File: config.mk
export PLATFORM = ihp-sg13g2
export DESIGN_NAME = gpio_input_capture
export DESIGN_NICKNAME = d
export VERILOG_FILES = /design/src/rtl/gpio_input_capture.sv
export SDC_FILE = /design/constraint.sdc
export NUM_CORES = 1
export LEC_CHECK = 0
export BUFFER_PORTS_ARGS = -buffer_cell sg13g2_buf_1
export CORE_UTILIZATION = 47
export CTS_BUF_LIST = sg13g2_buf_8
export CTS_CLUSTER_DIAMETER = 80
export DETAILED_ROUTE_END_ITERATION = 10
export GPL_ROUTABILITY_DRIVEN = 1
export PLACE_DENSITY = 0.83
export SYNTH_ARGS = -nofsm -noshare
export SYNTH_HDL_FRONTEND = slang
export SYNTH_SLANG_ARGS = --single-unit
File: constraint.sdc
create_clock -name sys_clk -period 0.8 [get_ports sys_clk]
set_input_delay 0.16 -clock sys_clk [delete_from_list [all_inputs] [get_ports sys_clk]]
set_output_delay 0.16 -clock sys_clk [all_outputs]
set_load 0.005 [all_outputs]
File: src/rtl/gpio_input_capture.sv
// -----------------------------------------------------------------------------
// gpio_input_capture
//
// Input conditioning path for the GPIO block. Every raw pad bit is brought into
// the sys_clk domain through a SYNC_STAGES-deep synchroniser. It is then
// optionally debounced and published on gpio_data_in. A change of the clean
// value sets a sticky per-bit status flag when the matching rise/fall enable is
// set. Status bits are masked and ORed onto a single level interrupt.
//
// Optional feature macro:
//   GPIO_DEBOUNCE_EN  When defined, this compiles in a shared debounce
//                     prescaler and per-bit debounce counters. When it is not
//                     defined, the clean value is the last synchroniser stage,
//                     and DB_PRESCALE / DB_COUNT have no effect.
//
// Parameters:
//   WIDTH        number of GPIO bits
//   SYNC_STAGES  synchroniser depth per bit (2..4)
//   DB_PRESCALE  sys_clk cycles per debounce sample tick (>= 2)
//   DB_COUNT     consecutive differing ticks needed to accept a level (2..15)
//
// Ports:
//   sys_clk       sole clock; all state changes on the rising edge
//   sys_rst_n     asynchronous active-low reset
//   pad_in        raw pad values, asynchronous to sys_clk
//   gpio_oe       1 = pin drives out; edge events on that bit are suppressed
//   irq_rise_en   per-bit enable for 0->1 events on the clean value
//   irq_fall_en   per-bit enable for 1->0 events on the clean value
//   irq_mask      1 = the status bit contributes to irq
//   irq_clr       write-1-to-clear strobe for irq_status
//   gpio_data_in  clean input value
//   irq_status    sticky per-bit event flags
//   irq           |(irq_status & irq_mask); a register-driven combinational output
// -----------------------------------------------------------------------------
module gpio_input_capture #(
  parameter int WIDTH       = 32,
  parameter int SYNC_STAGES = 2,
  parameter int DB_PRESCALE = 16,
  parameter int DB_COUNT    = 4
) (
  input  logic             sys_clk,
  input  logic             sys_rst_n,
  input  logic [WIDTH-1:0] pad_in,
  input  logic [WIDTH-1:0] gpio_oe,
  input  logic [WIDTH-1:0] irq_rise_en,
  input  logic [WIDTH-1:0] irq_fall_en,
  input  logic [WIDTH-1:0] irq_mask,
  input  logic [WIDTH-1:0] irq_clr,
  output logic [WIDTH-1:0] gpio_data_in,
  output logic [WIDTH-1:0] irq_status,
  output logic             irq
);

  // ---------------------------------------------------------------------------
  // Elaboration-time parameter checks. Illegal settings stop the build instead
  // of producing silently wrong hardware.
  // ---------------------------------------------------------------------------
  if (SYNC_STAGES < 2 || SYNC_STAGES > 4) begin : g_bad_sync_stages
    $error("gpio_input_capture: SYNC_STAGES must be 2..4");
  end
  if (DB_PRESCALE < 2) begin : g_bad_db_prescale
    $error("gpio_input_capture: DB_PRESCALE must be >= 2");
  end
  if (DB_COUNT < 2 || DB_COUNT > 15) begin : g_bad_db_count
    $error("gpio_input_capture: DB_COUNT must be 2..15");
  end

  // The arm counter saturates at SYNC_STAGES+1. By then, the synchroniser and
  // the stable register both hold real pad data rather than reset zeros.
  localparam int ARM_MAX = SYNC_STAGES + 1;
  localparam int ARM_W   = $clog2(ARM_MAX + 1);

  // ---------------------------------------------------------------------------
  // Synchroniser chain: a plain flop chain per bit, with no logic between stages.
  // ---------------------------------------------------------------------------
  logic [SYNC_STAGES-1:0][WIDTH-1:0] sync_q, sync_d;
  logic [WIDTH-1:0]                  sync_last;

  always_comb begin
    sync_d[0] = pad_in;
    for (int s = 1; s < SYNC_STAGES; s++) begin
      sync_d[s] = sync_q[s-1];
    end
  end

  // NOTE: sequential blocks use non-blocking assignments only. All flops then
  // sample their inputs at the same instant, whatever order the blocks run in.
  always_ff @(posedge sys_clk or negedge sys_rst_n) begin
    if (!sys_rst_n) begin
      sync_q <= '0;
    end else begin
      sync_q <= sync_d;
    end
  end

  assign sync_last = sync_q[SYNC_STAGES-1];

  // ---------------------------------------------------------------------------
  // Arming counter. After reset it counts up and then holds. While the block
  // is unarmed, the stable register follows the synchroniser directly and no
  // events are generated. The reset-to-pad transition therefore never looks
  // like an edge.
  // ---------------------------------------------------------------------------
  logic [ARM_W-1:0] arm_cnt_q, arm_cnt_d;
  logic             armed;

  assign armed = (arm_cnt_q == ARM_W'(ARM_MAX));

  always_comb begin
    arm_cnt_d = arm_cnt_q;
    if (!armed) begin
      arm_cnt_d = arm_cnt_q + ARM_W'(1);
    end
  end

  always_ff @(posedge sys_clk or negedge sys_rst_n) begin
    if (!sys_rst_n) begin
      arm_cnt_q <= '0;
    end else begin
      arm_cnt_q <= arm_cnt_d;
    end
  end

  // ---------------------------------------------------------------------------
  // Stable (clean) value. stable_d is the value loaded this cycle. Edge
  // detection compares it with the current stable_q, so an event and the data
  // change land on the same clock edge.
  // ---------------------------------------------------------------------------
  logic [WIDTH-1:0] stable_q, stable_d;

`ifdef GPIO_DEBOUNCE_EN
  localparam int PS_W = $clog2(DB_PRESCALE);
  localparam int DC_W = $clog2(DB_COUNT);

  // Shared prescaler. It counts 0..DB_PRESCALE-1 and emits a one-cycle tick
  // at the terminal count.
  logic [PS_W-1:0] ps_q, ps_d;
  logic            tick;

  assign tick = (ps_q == PS_W'(DB_PRESCALE - 1));

  always_comb begin
    ps_d = ps_q + PS_W'(1);
    if (tick) begin
      ps_d = '0;
    end
  end

  // Per-bit debounce counters. A counter advances only on ticks where the
  // synchronised value differs from stable. It is cleared as soon as the two
  // agree, so a level that reverts early loses its partial count.
  logic [WIDTH-1:0][DC_W-1:0] db_cnt_q, db_cnt_d;

  // NOTE: every signal written in this always_comb gets a default value first.
  // Any path that skips an assignment then keeps the default instead of
  // inferring a latch.
  always_comb begin
    stable_d = stable_q;
    db_cnt_d = db_cnt_q;
    for (int i = 0; i < WIDTH; i++) begin
      if (!armed) begin
        // Debounce is bypassed until armed. The clean value settles on the
        // real pad level and carries no stale partial count.
        stable_d[i] = sync_last[i];
        db_cnt_d[i] = '0;
      end else if (sync_last[i] == stable_q[i]) begin
        db_cnt_d[i] = '0;
      end else if (tick) begin
        if (db_cnt_q[i] == DC_W'(DB_COUNT - 1)) begin
          // This is the DB_COUNT-th consecutive differing tick: accept the level.
          stable_d[i] = sync_last[i];
          db_cnt_d[i] = '0;
        end else begin
          db_cnt_d[i] = db_cnt_q[i] + DC_W'(1);
        end
      end
    end
  end

  // NOTE: the per-bit counter array is reset like any other state. A reset in
  // the middle of debouncing must discard all partial counts.
  always_ff @(posedge sys_clk or negedge sys_rst_n) begin
    if (!sys_rst_n) begin
      ps_q     <= '0;
      db_cnt_q <= '0;
    end else begin
      ps_q     <= ps_d;
      db_cnt_q <= db_cnt_d;
    end
  end
`else
  // Without debounce, the clean value is simply the last synchroniser stage.
  always_comb begin
    stable_d = sync_last;
  end
`endif

  always_ff @(posedge sys_clk or negedge sys_rst_n) begin
    if (!sys_rst_n) begin
      stable_q <= '0;
    end else begin
      stable_q <= stable_d;
    end
  end

  // ---------------------------------------------------------------------------
  // Edge detection and sticky status.
  // gpio_oe suppresses events but not data. Output pins still read back their
  // own level on gpio_data_in.
  // ---------------------------------------------------------------------------
  logic [WIDTH-1:0] ev_gate;
  logic [WIDTH-1:0] rise, fall;
  logic [WIDTH-1:0] irq_status_q, irq_status_d;

  always_comb begin
    ev_gate = ~gpio_oe & {WIDTH{armed}};
    rise    = ~stable_q &  stable_d & irq_rise_en & ev_gate;
    fall    =  stable_q & ~stable_d & irq_fall_en & ev_gate;
    // A new event in the same cycle as a clear wins. The event is never lost.
    irq_status_d = (irq_status_q & ~irq_clr) | rise | fall;
  end

  always_ff @(posedge sys_clk or negedge sys_rst_n) begin
    if (!sys_rst_n) begin
      irq_status_q <= '0;
    end else begin
      irq_status_q <= irq_status_d;
    end
  end

  // ---------------------------------------------------------------------------
  // Outputs
  // ---------------------------------------------------------------------------
  assign gpio_data_in = stable_q;
  assign irq_status   = irq_status_q;
  assign irq          = |(irq_status_q & irq_mask);

endmodule
==> impl_metrics.py, run 1 <==
metrics = {
    "clock_tree": {
        "cts.sinks": 130,
        "clockRootBuffer": "buf_8",
        "htree_levels": 5,
        "clkTransAtPathRegs_ns": 0.03,
        "clockBufferDepth": 3,
        "numCtsBuffers": 49,
        "cts_tree": "built",
        "insertion_delay_ns": 0.29,
    },
    "min_path": {
        "hold_path_class": "in2reg",
        "min_from": "irq_clr[23]",
        "holdPathEnd": "irq_status[23]$_DFF_PN0_",
        "hold_depth": 3,
    },
    "drt": {
        "drc": 0,
        "num_vias": 4344,
        "via_per_inst": 5.52,
        "drtPass1Iterations": 4,
        "routed_wl_mm": 22.6,
        "wire_per_inst_um": 28.7,
        "drtIter0Drc": 246,
        "final_antenna_net_count": 0,
    },
    "sta": {
        "max_slew.worst_pin.slew_ns": 0.224,
        "fin_crit_sh": 1.64,
        "slew_viol_final": 0,
        "fin_hold_ws_ns": 0.0512,
        "final-setup-viol-count": 13,
        "fin_worst_skew_ns": 0.00886,
        "rsz0062_at_grt": "true",
        "drv_fanout": 1,
        "finalHoldViolCount": 0,
        "timing.setup.tns_ns": -0.793,
        "fin_crit_ns": 1.31,
        "worst_slack_ns": -0.512,
        "achievable-frequency_mhz": 762,
        "relSlewSlack": 0.911,
    },
    "die": {
        "core-area_mm2": 0.0177,
        "tap_cells": 0,
        "io_pins": 259,
        "num_rows": 35,
        "die_h_um": 170,
        "fp.dieW_um": 170,
        "dieArea_mm2": 0.0288,
        "start_util": 0.481,
    },
    "final_layout": {
        "nets": 981,
        "final_util": 0.759,
        "drive_gt1_frac": 0.236,
        "n_antenna_cell": 0,
        "syn_to_final_growth_pct": 57.9,
        "fill_cells": 681,
    },
    "yosys": {
        "syn-instance-count": 349,
        "synth_area_per_cell_um2": 24.4,
        "synthesis.nets": 543,
        "netlist-cell-type-count": 11,
        "seq_area_frac_synth": 0.748,
        "ys_warn_count": 1,
        "synthesis.area_mm2": 0.00851,
        "ys_ff_latch": 130,
    },
    "power_and_ir_drop": {
        "pwr-share-clk": 0.386,
        "internal_power_mw": 14.3,
        "p_comb_frac": 0.073,
        "max-vdd-ir-drop_v": 0.0207,
        "sw_frac_of_total": 0.159,
        "p_leak_nw": 404,
        "seqPwrFrac": 0.540,
        "power.switching_mw": 2.70,
        "p_per_area_mw_per_mm2": 1270,
    },
    "setup_path": {
        "r2r_cells": 6,
        "worst-endpoint-arrival_ns": 1.15,
        "path_class": "reg2out",
        "rr_startpoint": "arm_cnt_q[1]$_DFFE_PN0N_",
        "r2r-end": "irq_status[2]$_DFF_PN0_",
        "start_kind": "flip-flop",
        "reg2reg_slack_ns": -0.06,
        "path_max_fanout": 2,
        "cp_data_required_time_ns": 0.64,
        "end_kind": "output pin",
    },
    "global_routing": {
        "overflow": 0,
        "grt_pass1_vias": 4389,
        "grt_max_degree": 17,
        "grt_use_total": 0.101,
        "grt_first_pass_wirelength_mm": 32.0,
        "antenna_found_initial": 0,
    },
    "placed_design": {
        "portBuffers": 258,
        "dp_slack_ns": -0.283,
        "gp_congestion": 0.588,
        "dp.final_hpwl_mm": 16.8,
    },
    "outcome": {
        "violations": "fanout limit, setup timing",
        "status": "complete, but fails checks",
    },
    "run": {
        "maxCapViolations": 0,
    },
}
-- worst max-delay path by stage --
stage / startpoint / to / slack (ns) / cells past startpoint
after detailed placement: irq_mask[5] / irq / -0.28 / 6
final: irq_status[2]$_DFF_PN0_ / irq / -0.51 / 5
after CTS: irq_status[2]$_DFF_PN0_ / irq / -0.53 / 5
after global placement: irq_mask[14] / irq / -0.27 / 6
after floorplan: irq_status[8]$_DFF_PN0_ / irq / 0.06 / 3
after global routing: irq_status[2]$_DFF_PN0_ / irq / -0.61 / 5
-- flip-flops by register name, summed over array words and instances (netlist names) --
| name | flops |
|---|---|
| irq_status | 32 |
| sync_d | 32 |
| arm_cnt_q | 2 |
| stable_d | 32 |
| gpio_data_in | 32 |
-- worst max-delay path, cell delays in order, from the launching register on --
cell      delay (ns)
dfrbpq_2        0.19
a22oi_1         0.09
nand4_1         0.17
buf_2           0.12
or4_1           0.20
buf_2           0.09
-- Yosys cell counts --
| master | number | share of area |
|---|---|---|
| dfrbpq_1 | 130 | 0.75 |
| nor2b_1 | 64 | 0.068 |
| a22oi_1 | 48 | 0.061 |
| nand2b_1 | 33 | 0.035 |
| o21ai_1 | 32 | 0.034 |
| or2_2 | 23 | 0.029 |
| or2_1 | 10 | 0.011 |
| nand4_1 | 4 | 0.0051 |
| buf_4 | 3 | 0.0051 |
| nand2_2 | 1 | 0.0013 |
| or4_1 | 1 | 0.0017 |
-- layer usage --
metal / vias up / routed length [um] / GRT usage
Metal5: - / 0 / 0
Metal2: 2033 / 13400 / 0.276
Metal4: 0 / 719 / 0.00286
Metal3: 105 / 8490 / 0.140
Metal1: 2206 / - / -
-- cells by family after synthesis --
family                 share of synthesized area
and+or+nand+nor                            0.152
buffers and inverters                    0.00512
AOI/OAI and AO/OA                         0.0953
DFF                                        0.748
-- layout by cell type (no fill, tap or decap) --
master,n
a22oi_1,48
buf_1,269
buf_16,1
buf_2,56
buf_4,2
buf_8,79
dfrbpq_1,106
dfrbpq_2,24
dlygate4sd3_1,32
inv_1,2
nand2_2,1
nand2b_1,33
nand4_1,4
nor2b_1,64
o21ai_1,32
or2_1,10
or2_2,23
or4_1,1
-- metrics by stage --
| stage | instance area, um2 | std cells | total power, mW |
|---|---|---|---|
| 2_1_floorplan | 8510 | 349 | 9.49 |
| 3_3_place_gp | 11000 | 668 | 10.1 |
| 3_5_place_dp | 11000 | 668 | 10.1 |
| 4_1_cts | 13000 | 777 | 16.9 |
| 5_1_grt | 13400 | 787 | 17.5 |
| 6_report | 13400 | 787 | 17.0 |
-- power by group through the flow --
stage	Combinational (mW)	Clock (mW)	Sequential, mW
after floorplan	0.282	0	9.21
after global placement	0.902	0	9.20
after detailed placement	0.932	0	9.21
after CTS	1.12	6.58	9.17
after global routing	1.35	6.96	9.22
final	1.25	6.57	9.20
-- layout make-up --
cell class	instances	area (um2)	area share
flip-flops and latches	130	6410	0.477
repair buffers	390	3760	0.280
multi-input cells	216	2100	0.156
clock buffers	49	1160	0.0860
clock inverters	2	10.9	0.000810
-- timing repair --
item	in CTS	in global routing
gates resized for setup	55	60
hold buffers	32	0
pin swaps	4	3
endpoints found under the setup margin	40	57
cloned	0	0
hold endpoints to repair	32	0
setup buffers	26	15
No activity file was read; power rests on OpenSTA's default activity.
==> run 2, diff against run 1 <==
--- a/config.mk
+++ b/config.mk
@@ -10,8 +10,10 @@
 export CTS_BUF_LIST = sg13g2_buf_8
 export CTS_CLUSTER_DIAMETER = 80
 export DETAILED_ROUTE_END_ITERATION = 10
-export GPL_ROUTABILITY_DRIVEN = 1
+export GPL_ROUTABILITY_DRIVEN = 0
+export GPL_TIMING_DRIVEN = 1
 export PLACE_DENSITY = 0.83
+export RECOVER_POWER = 50
 export SYNTH_ARGS = -nofsm -noshare
 export SYNTH_HDL_FRONTEND = slang
 export SYNTH_SLANG_ARGS = --single-unit
==> run 2 against run 1 <==
Utilization shrank 0.31 points. Sequential power barely moved. Clock power hardly changed. Fmax is essentially flat. Sequential share of layout area grew 0.19 points. Worst hold slack is essentially flat. Non-clock buffer count stayed put. Sequential cell count did not move. Highest routed layer unchanged. The run still ends with fanout limit, setup timing unresolved. First-iteration DRC count shrank 13%. Global-route usage unchanged. Critical path depth unchanged. Die area unchanged. Largest cell class unchanged.
==> impl_metrics.py, run 2 (synthesis results as in run 1) <==
metrics = {
    "placed_design": {
        "portBuffers": 258,
        "dp_slack_ns": -0.283,
        "dp.final_hpwl_mm": 16.8,
        "dpl.cell_count": 668,
        "place_area_mm2": 0.0110,
    },
    "final_layout": {
        "regArea_mm2": 0.00641,
        "multi_input_area_mm2": 0.00210,
        "nets": 981,
        "fin_cells": 787,
        "n_antenna_cell": 0,
        "final_common_cell": "buf_1",
        "fin_area_mm2": 0.0134,
        "fill_cells": 690,
        "syn_to_final_growth_pct": 57.3,
        "layout_common_cells": "buf_1, dfrbpq_1, buf_8",
        "drive_gt1_frac": 0.229,
    },
    "setup_path": {
        "crit_buf_inv": 2,
        "cp_cell_sequence": "a22oi_1, nand4_1, buf_2, or4_1, buf_2",
        "path_class": "reg2out",
        "cp_data_required_time_ns": 0.64,
        "path_max_fanout": 2,
        "crit_slowest_cell": "or4_1",
        "reg2reg_slack_ns": -0.06,
        "start_kind": "flip-flop",
        "cp_top_family": "simple AND/OR/NAND/NOR gates",
        "end_kind": "output pin",
        "path_common_cell": "buf_2",
        "max_stage_delay_ns": 0.20,
        "worst-endpoint-arrival_ns": 1.15,
    },
    "die": {
        "tap_cells": 0,
        "io_pins": 259,
        "die_h_um": 170,
        "start_util": 0.481,
        "dieArea_mm2": 0.0288,
        "fp.dieW_um": 170,
        "core-area_mm2": 0.0177,
        "num_rows": 35,
    },
    "drt": {
        "drtPass1Iterations": 4,
        "routed_wl_mm": 22.6,
        "drc": 0,
        "final_antenna_net_count": 0,
        "wire_per_inst_um": 28.7,
        "num_vias": 4346,
        "drtIter0Drc": 213,
        "via_per_inst": 5.52,
    },
    "outcome": {
        "violations": "fanout limit, setup timing",
        "status": "complete, but fails checks",
    },
    "clock_tree": {
        "clockBufferDepth": 3,
        "cts.sinks": 130,
        "htree_levels": 5,
        "clkTransAtPathRegs_ns": 0.03,
        "numCtsBuffers": 49,
        "insertion_delay_ns": 0.29,
        "clockRootBuffer": "buf_8",
        "cts_tree": "built",
    },
    "sta": {
        "finalHoldViolCount": 0,
        "fin_crit_ns": 1.31,
        "max_slew.worst_pin.slew_ns": 0.252,
        "drv_fanout": 1,
        "worst_slack_ns": -0.512,
        "fin_crit_sh": 1.64,
        "achievable-frequency_mhz": 762,
        "rsz0062_at_grt": "true",
        "relSlewSlack": 0.899,
        "fin_worst_skew_ns": 0.00920,
        "slew_viol_final": 0,
        "final-setup-viol-count": 12,
    },
    "min_path": {
        "hold_path_class": "in2reg",
    },
    "global_routing": {
        "grt_use_total": 0.101,
        "grt_first_pass_wirelength_mm": 32.0,
        "grt_pass1_vias": 4389,
        "grt_max_degree": 17,
        "antenna_found_initial": 0,
        "overflow": 0,
    },
    "run": {
        "maxCapViolations": 0,
    },
    "power_and_ir_drop": {
        "p_per_area_mw_per_mm2": 1270,
        "p_leak_nw": 404,
        "max-vdd-ir-drop_v": 0.0171,
    },
}
## run 2: worst reg2reg max path, delay by kind of cell, from the launching register on
family	cells	stage delay, ns
buffers and inverters	3	0.23
DFF	1	0.19
and+or+nand+nor	2	0.17
AOI/OAI and AO/OA	1	0.13
## run 2: final timing paths
kind | to | cells past startpoint | start
max reg2reg | irq_status[2]$_DFF_PN0_ | 6 | arm_cnt_q[1]$_DFFE_PN0N_
min in group asynchronous | gpio_data_in[15]$_DFF_PN0_ | 2 | sys_rst_n
min reg2reg | stable_d[1]$_DFF_PN0_ | 0 | sync_d[33]$_DFF_PN0_
min | irq_status[23]$_DFF_PN0_ | 3 | irq_clr[23]
max | irq | 5 | irq_status[2]$_DFF_PN0_
max in group asynchronous | stable_d[18]$_DFF_PN0_ | 4 | sys_rst_n
## run 2: power breakdown
part	switching (mW)	internal [mW]
Clock	2.10	4.48
Sequential	0.134	9.06
Combinational	0.471	0.760
Total	2.71	14.3
## run 2: repair_timing
action,4_1_cts,5_1_grt
endpoints found under the setup margin,40,57
gates resized for setup,55,60
pin swaps,4,3
hold buffers,32,0
setup buffers,26,15
hold endpoints to repair,32,0
## run 2: per-stage QoR
| stage | power [mW] | hold slack, ns | setup TNS, ns | util |
|---|---|---|---|---|
| global placement | 10.1 | 0.184 | -0.587 | 0.620 |
| CTS | 16.9 | 0.0387 | -0.659 | 0.735 |
| floorplan | 9.49 | 0.184 | 0 | - |
| global route | 17.5 | 0.0272 | -2.64 | 0.756 |
| detailed placement | 10.1 | 0.184 | -0.933 | 0.620 |
| finish | 17.0 | 0.0514 | -0.790 | 0.756 |
## run 2: routing by layer
metal   global-route usage  part of all wire  routed length [um]  up-vias
Metal2               0.276              0.59               13400     2032
Metal4             0.00286             0.032                 718        0
Metal1                   -                 -                   -     2205
Metal5                   0                 0                   0        -
Metal3               0.140              0.38                8500      109
## run 2: layout make-up
cell class | count | area share
Clock buffer | 49 | 0.0863
Sequential cell | 130 | 0.479
Multi-Input combinational cell | 216 | 0.157
Clock inverter | 2 | 0.000813
Timing Repair Buffer | 390 | 0.277
